### config.mk
export PLATFORM = ihp-sg13g2
export DESIGN_NAME = fir_stream_master
export DESIGN_NICKNAME = d
export VERILOG_FILES = /design/src/rtl/fir_stream_master.sv
export SDC_FILE = /design/constraint.sdc
export NUM_CORES = 1
export LEC_CHECK = 0
export ABC_CLOCK_PERIOD_IN_PS = 2500
export BUFFER_PORTS_ARGS = -buffer_cell sg13g2_buf_4
export CORE_AREA = 20 20 203 170
export DETAILED_ROUTE_END_ITERATION = 6
export DIE_AREA = 0 0 223 190
export PLACE_DENSITY = 0.62
export SETUP_SLACK_MARGIN = 0.02
export SLEW_MARGIN = 5
export SYNTH_ARGS = -nofsm -noshare
export SYNTH_HDL_FRONTEND = slang
export SYNTH_SLANG_ARGS = --single-unit
### constraint.sdc
create_clock -name wb_clk_i -period 2.5 [get_ports wb_clk_i]
set_input_delay 0.5 -clock wb_clk_i [delete_from_list [all_inputs] [get_ports wb_clk_i]]
set_output_delay 0.5 -clock wb_clk_i [all_outputs]
set_load 0.05 [all_outputs]
### src/rtl/fir_stream_master.sv
// Wishbone master that streams taps and x samples into the FIR slave and
// returns each y result on a valid/ready output stream.
module fir_stream_master #(
   parameter int unsigned TAP_NUM     = 11,
   parameter int unsigned DATA_NUM    = 11,
   parameter logic [31:0] FIR_X_ADDR  = 32'h3820_0000,
   parameter logic [31:0] FIR_Y_ADDR  = 32'h3820_0010,
   parameter int unsigned TIMEOUT_CYC = 1024
) (
   input  logic        wb_clk_i,
   input  logic        wb_rst_i,
   input  logic        start_i,
   output logic        busy_o,
   output logic        done_o,
   output logic        err_o,
   input  logic        s_valid_i,
   input  logic [31:0] s_data_i,
   output logic        s_ready_o,
   output logic        m_valid_o,
   output logic [31:0] m_data_o,
   output logic        m_last_o,
   input  logic        m_ready_i,
   output logic        wbm_cyc_o,
   output logic        wbm_stb_o,
   output logic        wbm_we_o,
   output logic [3:0]  wbm_sel_o,
   output logic [31:0] wbm_adr_o,
   output logic [31:0] wbm_dat_o,
   input  logic [31:0] wbm_dat_i,
   input  logic        wbm_ack_i,
   input  logic        fir_ready_i,
   input  logic        fir_done_i
);

   localparam int unsigned TW = $clog2(TAP_NUM + 1);
   localparam int unsigned XW = $clog2(DATA_NUM + 1);
   localparam int unsigned CW = $clog2(TIMEOUT_CYC + 1);
   localparam logic [TW-1:0] TAP_LAST = TW'(TAP_NUM);
   localparam logic [XW-1:0] X_LAST   = XW'(DATA_NUM);
   localparam logic [CW-1:0] TMO_LAST = CW'(TIMEOUT_CYC - 1);

   typedef enum logic [2:0] {
      S_IDLE, S_WAIT_IN, S_WR, S_WAIT_Y, S_RD, S_PUSH
   } state_t;

   state_t        state_q, state_d;
   logic [TW-1:0] tap_cnt_q, tap_cnt_d;
   logic [XW-1:0] x_cnt_q, x_cnt_d;
   logic [CW-1:0] tmo_q, tmo_d;
   logic          busy_q, busy_d, done_q, done_d, err_q, err_d;
   logic          m_valid_q, m_valid_d, m_last_q, m_last_d;
   logic [31:0]   m_data_q, m_data_d;
   logic          cyc_q, cyc_d, stb_q, stb_d, we_q, we_d;
   logic [31:0]   adr_q, adr_d, dat_q, dat_d;
   logic          tmo_run, tmo_hit;

   assign s_ready_o = (state_q == S_WAIT_IN) & fir_ready_i;
   assign wbm_sel_o = 4'hF;
   assign busy_o    = busy_q;
   assign done_o    = done_q;
   assign err_o     = err_q;
   assign m_valid_o = m_valid_q;
   assign m_data_o  = m_data_q;
   assign m_last_o  = m_last_q;
   assign wbm_cyc_o = cyc_q;
   assign wbm_stb_o = stb_q;
   assign wbm_we_o  = we_q;
   assign wbm_adr_o = adr_q;
   assign wbm_dat_o = dat_q;

   always_comb begin
      state_d   = state_q;
      tap_cnt_d = tap_cnt_q;
      x_cnt_d   = x_cnt_q;
      done_d    = 1'b0;
      err_d     = err_q;
      m_valid_d = m_valid_q;
      m_last_d  = m_last_q;
      m_data_d  = m_data_q;
      cyc_d     = cyc_q;
      stb_d     = stb_q;
      we_d      = we_q;
      adr_d     = adr_q;
      dat_d     = dat_q;
      tmo_run   = 1'b0;
      tmo_hit   = 1'b0;

      case (state_q)
         S_IDLE: begin
            // A start coinciding with the done pulse belongs to the finished run.
            if (start_i && !done_q) begin
               state_d   = S_WAIT_IN;
               err_d     = 1'b0;
               tap_cnt_d = '0;
               x_cnt_d   = '0;
            end
         end
         S_WAIT_IN: begin
            tmo_run = s_valid_i & ~fir_ready_i;
            if (s_valid_i && s_ready_o) begin
               dat_d   = s_data_i;
               cyc_d   = 1'b1;
               stb_d   = 1'b1;
               we_d    = 1'b1;
               adr_d   = FIR_X_ADDR;
               state_d = S_WR;
            end
         end
         S_WR: begin
            tmo_run = 1'b1;
            if (wbm_ack_i) begin
               cyc_d = 1'b0;
               stb_d = 1'b0;
               we_d  = 1'b0;
               if (tap_cnt_q < TAP_LAST) begin
                  tap_cnt_d = tap_cnt_q + TW'(1);
                  state_d   = S_WAIT_IN;
               end else begin
                  x_cnt_d = x_cnt_q + XW'(1);
                  state_d = S_WAIT_Y;
               end
            end
         end
         S_WAIT_Y: begin
            tmo_run = 1'b1;
            if (fir_done_i) begin
               cyc_d   = 1'b1;
               stb_d   = 1'b1;
               we_d    = 1'b0;
               adr_d   = FIR_Y_ADDR;
               state_d = S_RD;
            end
         end
         S_RD: begin
            tmo_run = 1'b1;
            if (wbm_ack_i) begin
               m_data_d  = wbm_dat_i;
               m_valid_d = 1'b1;
               m_last_d  = (x_cnt_q == X_LAST);
               cyc_d     = 1'b0;
               stb_d     = 1'b0;
               state_d   = S_PUSH;
            end
         end
         S_PUSH: begin
            if (m_ready_i) begin
               m_valid_d = 1'b0;
               m_last_d  = 1'b0;
               if (x_cnt_q == X_LAST) begin
                  done_d  = 1'b1;
                  state_d = S_IDLE;
               end else begin
                  state_d = S_WAIT_IN;
               end
            end
         end
         default: state_d = S_IDLE;
      endcase

      // Timeout only applies when no ack arrived this cycle, so an ack always wins.
      if (tmo_run && (tmo_q == TMO_LAST) && (state_d == state_q)) begin
         tmo_hit   = 1'b1;
         err_d     = 1'b1;
         cyc_d     = 1'b0;
         stb_d     = 1'b0;
         we_d      = 1'b0;
         m_valid_d = 1'b0;
         m_last_d  = 1'b0;
         state_d   = S_IDLE;
      end

      if (state_d != state_q || tmo_hit) tmo_d = '0;
      else if (tmo_run)                  tmo_d = tmo_q + CW'(1);
      else                               tmo_d = tmo_q;

      busy_d = (state_d != S_IDLE);
   end

   always_ff @(posedge wb_clk_i or posedge wb_rst_i) begin
      if (wb_rst_i) begin
         state_q   <= S_IDLE;
         tap_cnt_q <= '0;
         x_cnt_q   <= '0;
         tmo_q     <= '0;
         busy_q    <= 1'b0;
         done_q    <= 1'b0;
         err_q     <= 1'b0;
         m_valid_q <= 1'b0;
         m_last_q  <= 1'b0;
         m_data_q  <= '0;
         cyc_q     <= 1'b0;
         stb_q     <= 1'b0;
         we_q      <= 1'b0;
         adr_q     <= '0;
         dat_q     <= '0;
      end else begin
         state_q   <= state_d;
         tap_cnt_q <= tap_cnt_d;
         x_cnt_q   <= x_cnt_d;
         tmo_q     <= tmo_d;
         busy_q    <= busy_d;
         done_q    <= done_d;
         err_q     <= err_d;
         m_valid_q <= m_valid_d;
         m_last_q  <= m_last_d;
         m_data_q  <= m_data_d;
         cyc_q     <= cyc_d;
         stb_q     <= stb_d;
         we_q      <= we_d;
         adr_q     <= adr_d;
         dat_q     <= dat_d;
      end
   end

endmodule
==> flow_metrics.env, run 1 <==
export IMPL_outcome="complete, but fails checks"
export IMPL_failed_checks="max-fanout violations"
export IMPL_drv_fanout=1
export IMPL_slew_viol_final=0
export IMPL_h_tree_depth=4
export IMPL_critPathCaptureType="flip-flop"
export IMPL_numCtsBuffers=17
export IMPL_io_buffer_count=149
export IMPL_swShare_pct=31.5
export IMPL_cts_sinks=95
export IMPL_worst_slack_ps=675
export IMPL_power_switching_uw=2240
export IMPL_hold_path_startpoint="wbm_adr_o[4]$_DFFE_PP0P_"
export IMPL_r2r_start="state_q[0]$_DFF_PP0_"
export IMPL_worst_clock_skew_ps=8.54
export IMPL_r2r_slack_ps=680
export IMPL_intPower_uw=4860
export IMPL_syn_area_um2=7940
export IMPL_avgViaCountPerCell=5.75
export IMPL_drt_iter0_drc=92
export IMPL_min_period_ps=1820
export IMPL_cts_hold_buf=0
export IMPL_drtAntennaViolNets=0
export IMPL_synth_warnings=1
export IMPL_min_to="wbm_adr_o[4]$_DFFE_PP0P_"
export IMPL_taps=0
export IMPL_netlist_area_leader_share_pct=58.6
export IMPL_diodes=0
export IMPL_die_w_um=223
export IMPL_sequentialPowerShare_pct=43.7
export IMPL_setup_viol=0
export IMPL_antenna_found_initial=0
export IMPL_synth_compound_area_share_pct=3.97
export IMPL_grt_util_all_layers_pct=5.55
export IMPL_synth_simple_area_share_pct=13.0
export IMPL_routedWlPerCell_um=32.5
export IMPL_synth_common_cells="95 x dfrbpq_1, 66 x mux2_1, 48 x buf_1"
export IMPL_tightest_slew_ps=610
export IMPL_grt_max_degree=17
export IMPL_rsz0062_at_grt="false"
export IMPL_ff2ff_path_depth=7
export IMPL_yosys_register_bits=95
export IMPL_worstPathMaxFanout=8
export IMPL_cts_tree="done"
export IMPL_seq_area_frac_synth_pct=58.6
export IMPL_ctsResizeCount=0
export IMPL_crit_path_start_kind="flip-flop"
export IMPL_synthFlopType="dfrbpq_1"
export IMPL_dr_pass1_iters=4
export IMPL_fmax_mhz=548
export IMPL_clock_latency_ps=300
export IMPL_synth_distinct_cells=35
export IMPL_worstPathArrival_ps=2000
export IMPL_hold_class="reg -> reg"
export IMPL_period_share_pct=73.0
export IMPL_syn2layout_area_growth_pct=36.9
export IMPL_synth_xor_area_share_pct=2.19
export IMPL_routed_wl_mm=18.2
export IMPL_layout_nets=633
export IMPL_grt_pass1_vias=3572
export IMPL_core_area_um2=26200
export IMPL_setup_tns_ps=0
export IMPL_rows=38
export IMPL_path_class="reg -> reg"
export IMPL_clkPwrFrac_pct=19.8
export IMPL_rr_endpoint="tmo_q[0]$_DFFE_PP0P_"
export IMPL_relSlewSlack_pct=75.7
export IMPL_cts_setup_buffers=0
export IMPL_drcViolationCount=0
export IMPL_io_pins=181
export IMPL_pre_cts_ws_ps=592
export IMPL_grt_remaining_overflow=0
export IMPL_powerDensity_nw_per_um2=653
export IMPL_path_clk_slew_ps=30
export IMPL_clockBufferDepth=2
export IMPL_post_place_cells=542
export IMPL_syn_inst=382
export IMPL_clockRootBuffer="buf_8"
export IMPL_vias=3220
export IMPL_hpwl_mm=15.1
export IMPL_min_path_cells=2
export IMPL_die_h_um=190
export IMPL_drive_gt1_share_pct=31.4
export IMPL_syn_area_per_cell_um2=20.8
export IMPL_grt_pass1_wl_mm=26.2
export IMPL_nFillCells=1519
export IMPL_yosys_mux_area_fraction_pct=15.1
export IMPL_cap_viol_max_count=0
export IMPL_place_gp_congestion=0.489
export IMPL_yosysTopAreaCell="dfrbpq_1"
export IMPL_p_leak_uw=1.06
export IMPL_final_cells=560
export IMPL_ys_top_cells_by_area="dfrbpq_1 59%, mux2_1 15%, buf_1 4.4%"
export IMPL_ir_drop_uv=6050
export IMPL_p_comb_share_pct=36.6
export IMPL_synth_comb_area_leader="multiplexers"
export IMPL_yosysMostFrequentCell="dfrbpq_1"
export IMPL_die_area_um2=42400
export IMPL_start_util_pct=30.3
export IMPL_cp_required_ps=2670
export IMPL_hold_violations=0
==> worst max-delay path: stages, from the launching register on <==
cell      delay (ps)
dfrbpq_1         260
buf_1            180
inv_1             90
a221oi_1         410
nor4_1           140
o21ai_1          220
buf_1            210
and4_1           190
==> how the worst max path moves through the flow <==
stage / endpoint / slack (ps) / start / depth (start not counted)
2_1_floorplan: busy_o$_DFF_PP0_ / 150 / wb_rst_i / 1
3_3_place_gp: tmo_q[0]$_DFFE_PP0P_ / 690 / wbm_ack_i / 7
3_5_place_dp: tmo_q[1]$_DFFE_PP0P_ / 590 / wbm_ack_i / 7
4_1_cts: tmo_q[0]$_DFFE_PP0P_ / 700 / state_q[0]$_DFF_PP0_ / 7
5_1_grt: tmo_q[5]$_DFFE_PP0P_ / 530 / state_q[0]$_DFF_PP0_ / 7
6_report: tmo_q[0]$_DFFE_PP0P_ / 680 / state_q[0]$_DFF_PP0_ / 7
==> metal layers <==
layer,share of wire [%],up-vias,GRT usage (%),routed length (um)
Metal1,-,1682,-,-
Metal2,48,1498,11.9,8710
Metal3,51,40,10.2,9190
Metal4,1.6,0,0.278,284
Metal5,0,-,0,0
==> power by group through the flow <==
stage          Clock (uW)  Sequential, uW  Combinational (uW)
6_report             1400            3100                2600
5_1_grt              1470            3150                2720
4_1_cts              1430            3110                2610
3_5_place_dp            0            3120                2600
3_3_place_gp            0            3110                2600
2_1_floorplan           0            3950                 817
==> metrics by stage <==
step | instance area [um^2] | hold slack (ps) | power, uW | utilization (%)
final | 10900 | 311 | 7100 | 41.5
after global placement | 10100 | 300 | 5710 | 38.6
after detailed placement | 10100 | 304 | 5720 | 38.6
after floorplan | 8150 | 297 | 4770 | -
after global routing | 10900 | 329 | 7350 | 41.5
after CTS | 10900 | 314 | 7150 | 41.5
==> cell type report <==
cell class	count	area, um^2	share of cell area [%]
clock buffer	17	749	6.89
clock inverter	1	5.44	0.0501
inverter	17	92.5	0.851
multi-input combinational	215	2720	25.1
sequential	95	4650	42.8
tie	31	225	2.07
timing repair buffer	184	2420	22.3
==> registers in the layout, summed over array words and instances (netlist names) <==
| signal | flops |
|---|---|
| m_last_o | 1 |
| err_o | 1 |
| m_data_o | 32 |
| wbm_dat_o | 32 |
| tmo_q | 11 |
| wbm_adr_o | 2 |
| done_o | 1 |
| state_q | 3 |
| x_cnt_q | 4 |
| busy_o | 1 |
| wbm_stb_o | 1 |
| m_valid_o | 1 |
| tap_cnt_q | 4 |
| wbm_we_o | 1 |
==> cells in the final DEF (no fill, tap or decap), drive strengths merged <==
master and instances:
a21o 1, a21oi 14, a221oi 3, a22oi 3, and2 6, and3 1
and4 13, buf 201, dfrbpq 95, inv 18, mux2 66, nand2 18
nand2b 6, nand3 5, nand3b 2, nand4 6, nor2 16, nor2b 9
nor3 11, nor4 7, o21ai 11, or2 4, or3 1, tiehi 4
tielo 27, xnor2 6, xor2 6
==> cell families (layout without fill, tap and decap cells) <==
family                    count (synthesis)  in the layout
and+or+nand+nor                         105            105
DFF                                      95             95
buffers and inverters                    70            219
muxes                                    66             66
AOI/OAI and AO/OA                        32             32
xor gates and xnor gates                 12             12
other                                     2             31
Power figures use the tool's default switching activity.
==> run 2, diff against run 1 <==
--- a/config.mk
+++ b/config.mk
@@ -5,7 +5,7 @@
 export SDC_FILE = /design/constraint.sdc
 export NUM_CORES = 1
 export LEC_CHECK = 0
-export ABC_CLOCK_PERIOD_IN_PS = 2500
+export ABC_CLOCK_PERIOD_IN_PS = 1850
 export BUFFER_PORTS_ARGS = -buffer_cell sg13g2_buf_4
 export CORE_AREA = 20 20 203 170
 export DETAILED_ROUTE_END_ITERATION = 6
==> constraint.sdc (replaced) <==
create_clock -name wb_clk_i -period 1.85 [get_ports wb_clk_i]
set_input_delay 0.37 -clock wb_clk_i [delete_from_list [all_inputs] [get_ports wb_clk_i]]
set_output_delay 0.37 -clock wb_clk_i [all_outputs]
set_load 0.05 [all_outputs]
==> flow_metrics.env, run 2 (same netlist as run 1, synthesis figures left out) <==
export IMPL_cts_sinks=95
export IMPL_dr_pass1_iters=4
export IMPL_die_area_um2=42400
export IMPL_antenna_found_initial=0
export IMPL_slew_viol_final=0
export IMPL_taps=0
export IMPL_rows=38
export IMPL_cp_required_ps=2020
export IMPL_hpwl_mm=15.1
export IMPL_ir_drop_uv=8380
export IMPL_drive_gt1_share_pct=31.1
export IMPL_relSlewSlack_pct=87.7
export IMPL_tightest_slew_ps=310
export IMPL_grt_pass1_vias=3589
export IMPL_wl_metal2_mm=9.09
export IMPL_nFillCells=1523
export IMPL_h_tree_depth=4
export IMPL_cap_viol_max_count=0
export IMPL_diodes=0
export IMPL_grt_max_degree=17
export IMPL_worstPathMaxFanout=8
export IMPL_wl_metal3_mm=8.96
export IMPL_ctsResizeCount=0
export IMPL_p_leak_uw=1.05
export IMPL_hold_class="in -> reg"
export IMPL_crit_path_start_kind="flip-flop"
export IMPL_vias=3259
export IMPL_cts_tree="done"
export IMPL_final_cell_mix="149 x buf_4, 95 x dfrbpq_1, 66 x mux2_1, 42 x buf_1, 27 x tielo"
export IMPL_drv_fanout=1
export IMPL_worst_clock_skew_ps=7.70
export IMPL_drtAntennaViolNets=0
export IMPL_worstPathArrival_ps=1800
export IMPL_rsz0062_at_grt="false"
export IMPL_syn2layout_area_growth_pct=37.8
export IMPL_final_util_pct=41.8
export IMPL_hold_violations=0
export IMPL_layout_nets=643
export IMPL_setup_viol=0
export IMPL_path_class="reg -> reg"
export IMPL_io_pins=181
export IMPL_setup_tns_ps=0
export IMPL_outcome="complete, but fails checks"
export IMPL_grt_util_all_layers_pct=5.71
export IMPL_powerDensity_nw_per_um2=880
export IMPL_period_share_pct=87.8
export IMPL_cts_setup_buffers=0
export IMPL_io_buffer_count=149
export IMPL_start_util_pct=30.3
export IMPL_drcViolationCount=0
export IMPL_layout_commonest_cell="buf_4"
export IMPL_routed_wl_mm=18.4
export IMPL_failed_checks="max-fanout violations"
export IMPL_core_area_um2=26200
export IMPL_die_w_um=223
export IMPL_metal4_length_um=297
export IMPL_path_clk_slew_ps=30
export IMPL_numCtsBuffers=17
export IMPL_fmax_mhz=615
export IMPL_critPathCaptureType="flip-flop"
export IMPL_clockBufferDepth=2
export IMPL_clock_latency_ps=300
export IMPL_cts_hold_buf=0
export IMPL_avgViaCountPerCell=5.72
export IMPL_min_period_ps=1620
export IMPL_grt_pass1_wl_mm=26.8
export IMPL_finalPower_uw=9630
export IMPL_place_gp_congestion=0.485
export IMPL_clockRootBuffer="buf_8"
export IMPL_die_h_um=190
export IMPL_drt_iter0_drc=97
export IMPL_routedWlPerCell_um=32.2
export IMPL_grt_remaining_overflow=0
==> run 2: changes by cell type in the layout (fill, tap and decap cells not counted) <==
| cell | change |
|---|---|
| buf_1 | +10 |
| inv_1 | -1 |
| inv_2 | +1 |
==> run 2: cell type report <==
type                       count  area (um^2)  area share (%)
tie                           31          225            2.06
clock inverter                 1         5.44          0.0497
sequential                    95         4650            42.5
multi-input combinational    215         2720            24.9
timing repair buffer         194         2490            22.8
inverter                      17         94.3           0.862
clock buffer                  17          749            6.85
==> run 2: final timing paths <==
path / from / endpoint / slack, ps / cells after the start
max: state_q[2]$_DFF_PP0_ / tmo_q[1]$_DFFE_PP0P_ / 230 / 7
min: wbm_dat_i[14] / m_data_o[14]$_DFFE_PP0P_ / 260 / 2
max reg2reg: state_q[2]$_DFF_PP0_ / tmo_q[1]$_DFFE_PP0P_ / 230 / 7
min reg2reg: wbm_adr_o[4]$_DFFE_PP0P_ / wbm_adr_o[4]$_DFFE_PP0P_ / 310 / 2
max in group asynchronous: wb_rst_i / tap_cnt_q[2]$_DFFE_PP0P_ / 980 / 4
min in group asynchronous: wb_rst_i / m_data_o[30]$_DFFE_PP0P_ / 320 / 2
==> run 2: metal layers <==
| layer | part of all wire, % | vias to the layer above | global-route usage, % |
|---|---|---|---|
| Metal1 | - | 1709 | - |
| Metal4 | 1.6 | 2 | 0.350 |
| Metal5 | 0.098 | - | 0 |
| Metal3 | 49 | 37 | 10.1 |
| Metal2 | 49 | 1511 | 12.6 |
==> run 2: report_power, final <==
part | internal (uW) | switching [uW] | total [uW]
combinational | 1410 | 2110 | 3530
clock | 1300 | 623 | 1920
sequential | 3880 | 302 | 4180
==> run 2: metrics by stage <==
stage | area [um^2] | hold WS, ps | setup slack [ps] | instances
global placement | 10200 | 304 | 305 | 552
global route | 10900 | 230 | 76.9 | 570
CTS | 10900 | 234 | 237 | 570
detailed placement | 10200 | 302 | 230 | 552
floorplan | 8160 | 297 | 442 | 411
finish | 10900 | 263 | 225 | 570
==> run 2: worst max-delay path, cell delays in order (launching register included) <==
cell and delay [ps]:
dfrbpq_1 260, nor2b_2 160, buf_1 180, a22oi_1 180, and2_1 110, a221oi_1 280, buf_1 180, and4_1 150
==> run 3, diff against run 2 <==
--- a/config.mk
+++ b/config.mk
@@ -5,14 +5,16 @@
 export SDC_FILE = /design/constraint.sdc
 export NUM_CORES = 1
 export LEC_CHECK = 0
+export ABC_AREA = 1
 export ABC_CLOCK_PERIOD_IN_PS = 1850
 export BUFFER_PORTS_ARGS = -buffer_cell sg13g2_buf_4
-export CORE_AREA = 20 20 203 170
+export CORE_AREA = 20 20 201 168
 export DETAILED_ROUTE_END_ITERATION = 6
-export DIE_AREA = 0 0 223 190
+export DIE_AREA = 0 0 221 188
 export PLACE_DENSITY = 0.62
 export SETUP_SLACK_MARGIN = 0.02
 export SLEW_MARGIN = 5
 export SYNTH_ARGS = -nofsm -noshare
 export SYNTH_HDL_FRONTEND = slang
 export SYNTH_SLANG_ARGS = --single-unit
+export TNS_END_PERCENT = 10
==> flow_metrics.env, run 3 <==
export IMPL_layout_commonest_cell="buf_4"
export IMPL_numCtsBuffers=17
export IMPL_clockBufferDepth=2
export IMPL_grt_pass1_wl_mm=26.2
export IMPL_layout_nets=640
export IMPL_final_util_pct=41.6
export IMPL_grt_util_all_layers_pct=5.67
export IMPL_path_class="reg -> reg"
export IMPL_ir_drop_uv=6990
export IMPL_syn_area_um2=7760
export IMPL_netlist_area_leader_share_pct=60.0
export IMPL_period_share_pct=89.8
export IMPL_slew_viol_final=0
export IMPL_worst_clock_skew_ps=9.72
export IMPL_synthFlopType="dfrbpq_1"
export IMPL_die_w_um=221
export IMPL_nFillCells=1540
export IMPL_syn_area_per_cell_um2=20.4
export IMPL_syn_inst=381
export IMPL_start_util_pct=29.9
export IMPL_clockRootBuffer="buf_8"
export IMPL_antenna_found_initial=0
export IMPL_r2r_slack_ps=190
export IMPL_dr_pass1_iters=4
export IMPL_p_leak_uw=1.04
export IMPL_rsz0062_at_grt="false"
export IMPL_r2r_start="state_q[1]$_DFF_PP0_"
export IMPL_rr_endpoint="tmo_q[7]$_DFFE_PP0P_"
export IMPL_yosysMostFrequentCell="dfrbpq_1"
export IMPL_min_period_ps=1660
export IMPL_taps=0
export IMPL_hold_class="in -> reg"
export IMPL_cp_required_ps=2020
export IMPL_final_cell_mix="150 x buf_4, 95 x dfrbpq_1, 64 x mux2_1, 34 x inv_1, 31 x buf_1"
export IMPL_yosys_register_bits=95
export IMPL_synth_distinct_cells=28
export IMPL_cts_tree="done"
export IMPL_rows=38
export IMPL_outcome="complete, but fails checks"
export IMPL_wl_metal2_mm=8.84
export IMPL_post_place_cells=546
export IMPL_cap_viol_max_count=0
export IMPL_seq_area_frac_synth_pct=60.0
export IMPL_crit_path_start_kind="flip-flop"
export IMPL_critPathCaptureType="flip-flop"
export IMPL_hold_violations=0
export IMPL_avgViaCountPerCell=5.56
export IMPL_path_clk_slew_ps=30
export IMPL_drive_gt1_share_pct=34.4
export IMPL_crit_end="tmo_q[7]$_DFFE_PP0P_"
export IMPL_die_h_um=188
export IMPL_grt_max_degree=17
export IMPL_grt_pass1_vias=3571
export IMPL_tightest_slew_ps=255
export IMPL_ys_top_cells_by_area="dfrbpq_1 60%, mux2_1 15%, buf_1 3.8%"
export IMPL_core_area_um2=25900
export IMPL_setup_tns_ps=0
export IMPL_routed_wl_mm=17.5
export IMPL_worstPathArrival_ps=1830
export IMPL_failed_checks="max-fanout violations"
export IMPL_finalPower_uw=9710
export IMPL_fmax_mhz=602
export IMPL_powerDensity_nw_per_um2=900
export IMPL_final_cells=567
export IMPL_worstPathMaxFanout=7
export IMPL_io_buffer_count=149
export IMPL_cts_hold_buf=0
export IMPL_wl_metal3_mm=8.39
export IMPL_ff2ff_path_depth=14
export IMPL_crit_start="state_q[1]$_DFF_PP0_"
export IMPL_drt_iter0_drc=107
export IMPL_relSlewSlack_pct=89.8
export IMPL_die_area_um2=41500
export IMPL_vias=3151
export IMPL_synth_warnings=1
export IMPL_h_tree_depth=4
export IMPL_yosysTopAreaCell="dfrbpq_1"
export IMPL_drtAntennaViolNets=0
export IMPL_clock_latency_ps=310
export IMPL_cts_sinks=95
export IMPL_metal4_length_um=231
export IMPL_io_pins=181
export IMPL_grt_remaining_overflow=0
export IMPL_setup_viol=0
export IMPL_diodes=0
export IMPL_synth_common_cells="95 x dfrbpq_1, 64 x mux2_1, 41 x buf_1"
export IMPL_drv_fanout=1
export IMPL_syn2layout_area_growth_pct=39.0
export IMPL_hpwl_mm=14.5
export IMPL_routedWlPerCell_um=30.8
export IMPL_drcViolationCount=0
export IMPL_place_gp_congestion=0.541
[run 3: cell types whose count changed in the layout (fill, tap and decap cells not counted), moves of 5 or more]
cell / change
nand2_2: +7
nand2_1: +6
nand3_1: +6
nor4_1: -5
inv_1: +17
nor2_1: +8
nor3_2: +11
and4_1: -13
nor2b_1: -5
buf_1: -11
and2_1: -6
[run 3: cell families after synthesis]
| logic type | count (synthesis) | share of synthesized area (%) |
|---|---|---|
| other | 2 | 0.187 |
| xor gates and xnor gates | 8 | 1.50 |
| DFF | 95 | 60.0 |
| and+or+nand+nor | 103 | 12.5 |
| muxes | 64 | 15.0 |
| AOI/OAI and AO/OA | 27 | 3.25 |
| buffers and inverters | 82 | 7.65 |
[run 3: critical path, stage by stage, from the launching register on]
cell      delay, ps
dfrbpq_1        270
inv_1            70
nor2_1          110
nand3_1         130
inv_1            70
nand2_1          90
nand3_1          90
nor2_1           60
nor2_1           70
nand3_1         200
nand2_2          90
nand2_2          60
nand2_2          70
buf_4           110
nor3_2           30
[run 3: metrics by stage]
step | hold WS [ps] | instance area, um^2 | setup WS [ps]
2_1_floorplan | 261 | 7970 | 303
3_3_place_gp | 272 | 10000 | 211
3_5_place_dp | 279 | 10000 | 104
4_1_cts | 227 | 10800 | 161
5_1_grt | 200 | 10800 | 53.5
6_report | 250 | 10800 | 188
[run 3: worst min-delay path by stage]
stage                              from                         to  slack (ps)  depth (start not counted)
6_report                      m_ready_i           done_o$_DFF_PP0_         250                          3
5_1_grt                    s_data_i[12]  wbm_dat_o[12]$_DFFE_PP0P_         200                          2
4_1_cts                    wbm_dat_i[7]    m_data_o[7]$_DFFE_PP0P_         230                          2
3_5_place_dp   tap_cnt_q[1]$_DFFE_PP0P_   tap_cnt_q[1]$_DFFE_PP0P_         280                          2
3_3_place_gp   tap_cnt_q[1]$_DFFE_PP0P_   tap_cnt_q[1]$_DFFE_PP0P_         270                          2
2_1_floorplan  tap_cnt_q[1]$_DFFE_PP0P_   tap_cnt_q[1]$_DFFE_PP0P_         260                          2
[run 3: final cells by class]
| class | instances | area (um^2) | share of cell area (%) |
|---|---|---|---|
| clock buffer | 17 | 749 | 6.95 |
| clock inverter | 1 | 5.44 | 0.0505 |
| inverter | 35 | 194 | 1.80 |
| multi-input combinational | 202 | 2500 | 23.2 |
| sequential | 95 | 4650 | 43.1 |
| tie | 31 | 225 | 2.09 |
| timing repair buffer | 186 | 2460 | 22.8 |
[run 3: repair_timing]
item | CTS | global route
hold endpoints to repair | 0 | 0
setup buffers | 0 | 3
setup endpoints to repair | 0 | 6
gates resized for setup | 0 | 0
[run 3: where the power goes]
part / internal (uW) / total [uW] / switching, uW
combinational: 1430 / 3600 / 2170
sequential: 3880 / 4190 / 313
clock: 1300 / 1910 / 614
total: 6610 / 9710 / 3090
[run 3: routing by layer]
metal	vias to the layer above	track usage [%]	part of all wire [%]
Metal2	1473	13.0	51
Metal3	34	9.84	48
Metal1	1644	-	-
Metal5	-	0	0
Metal4	0	0.199	1.3
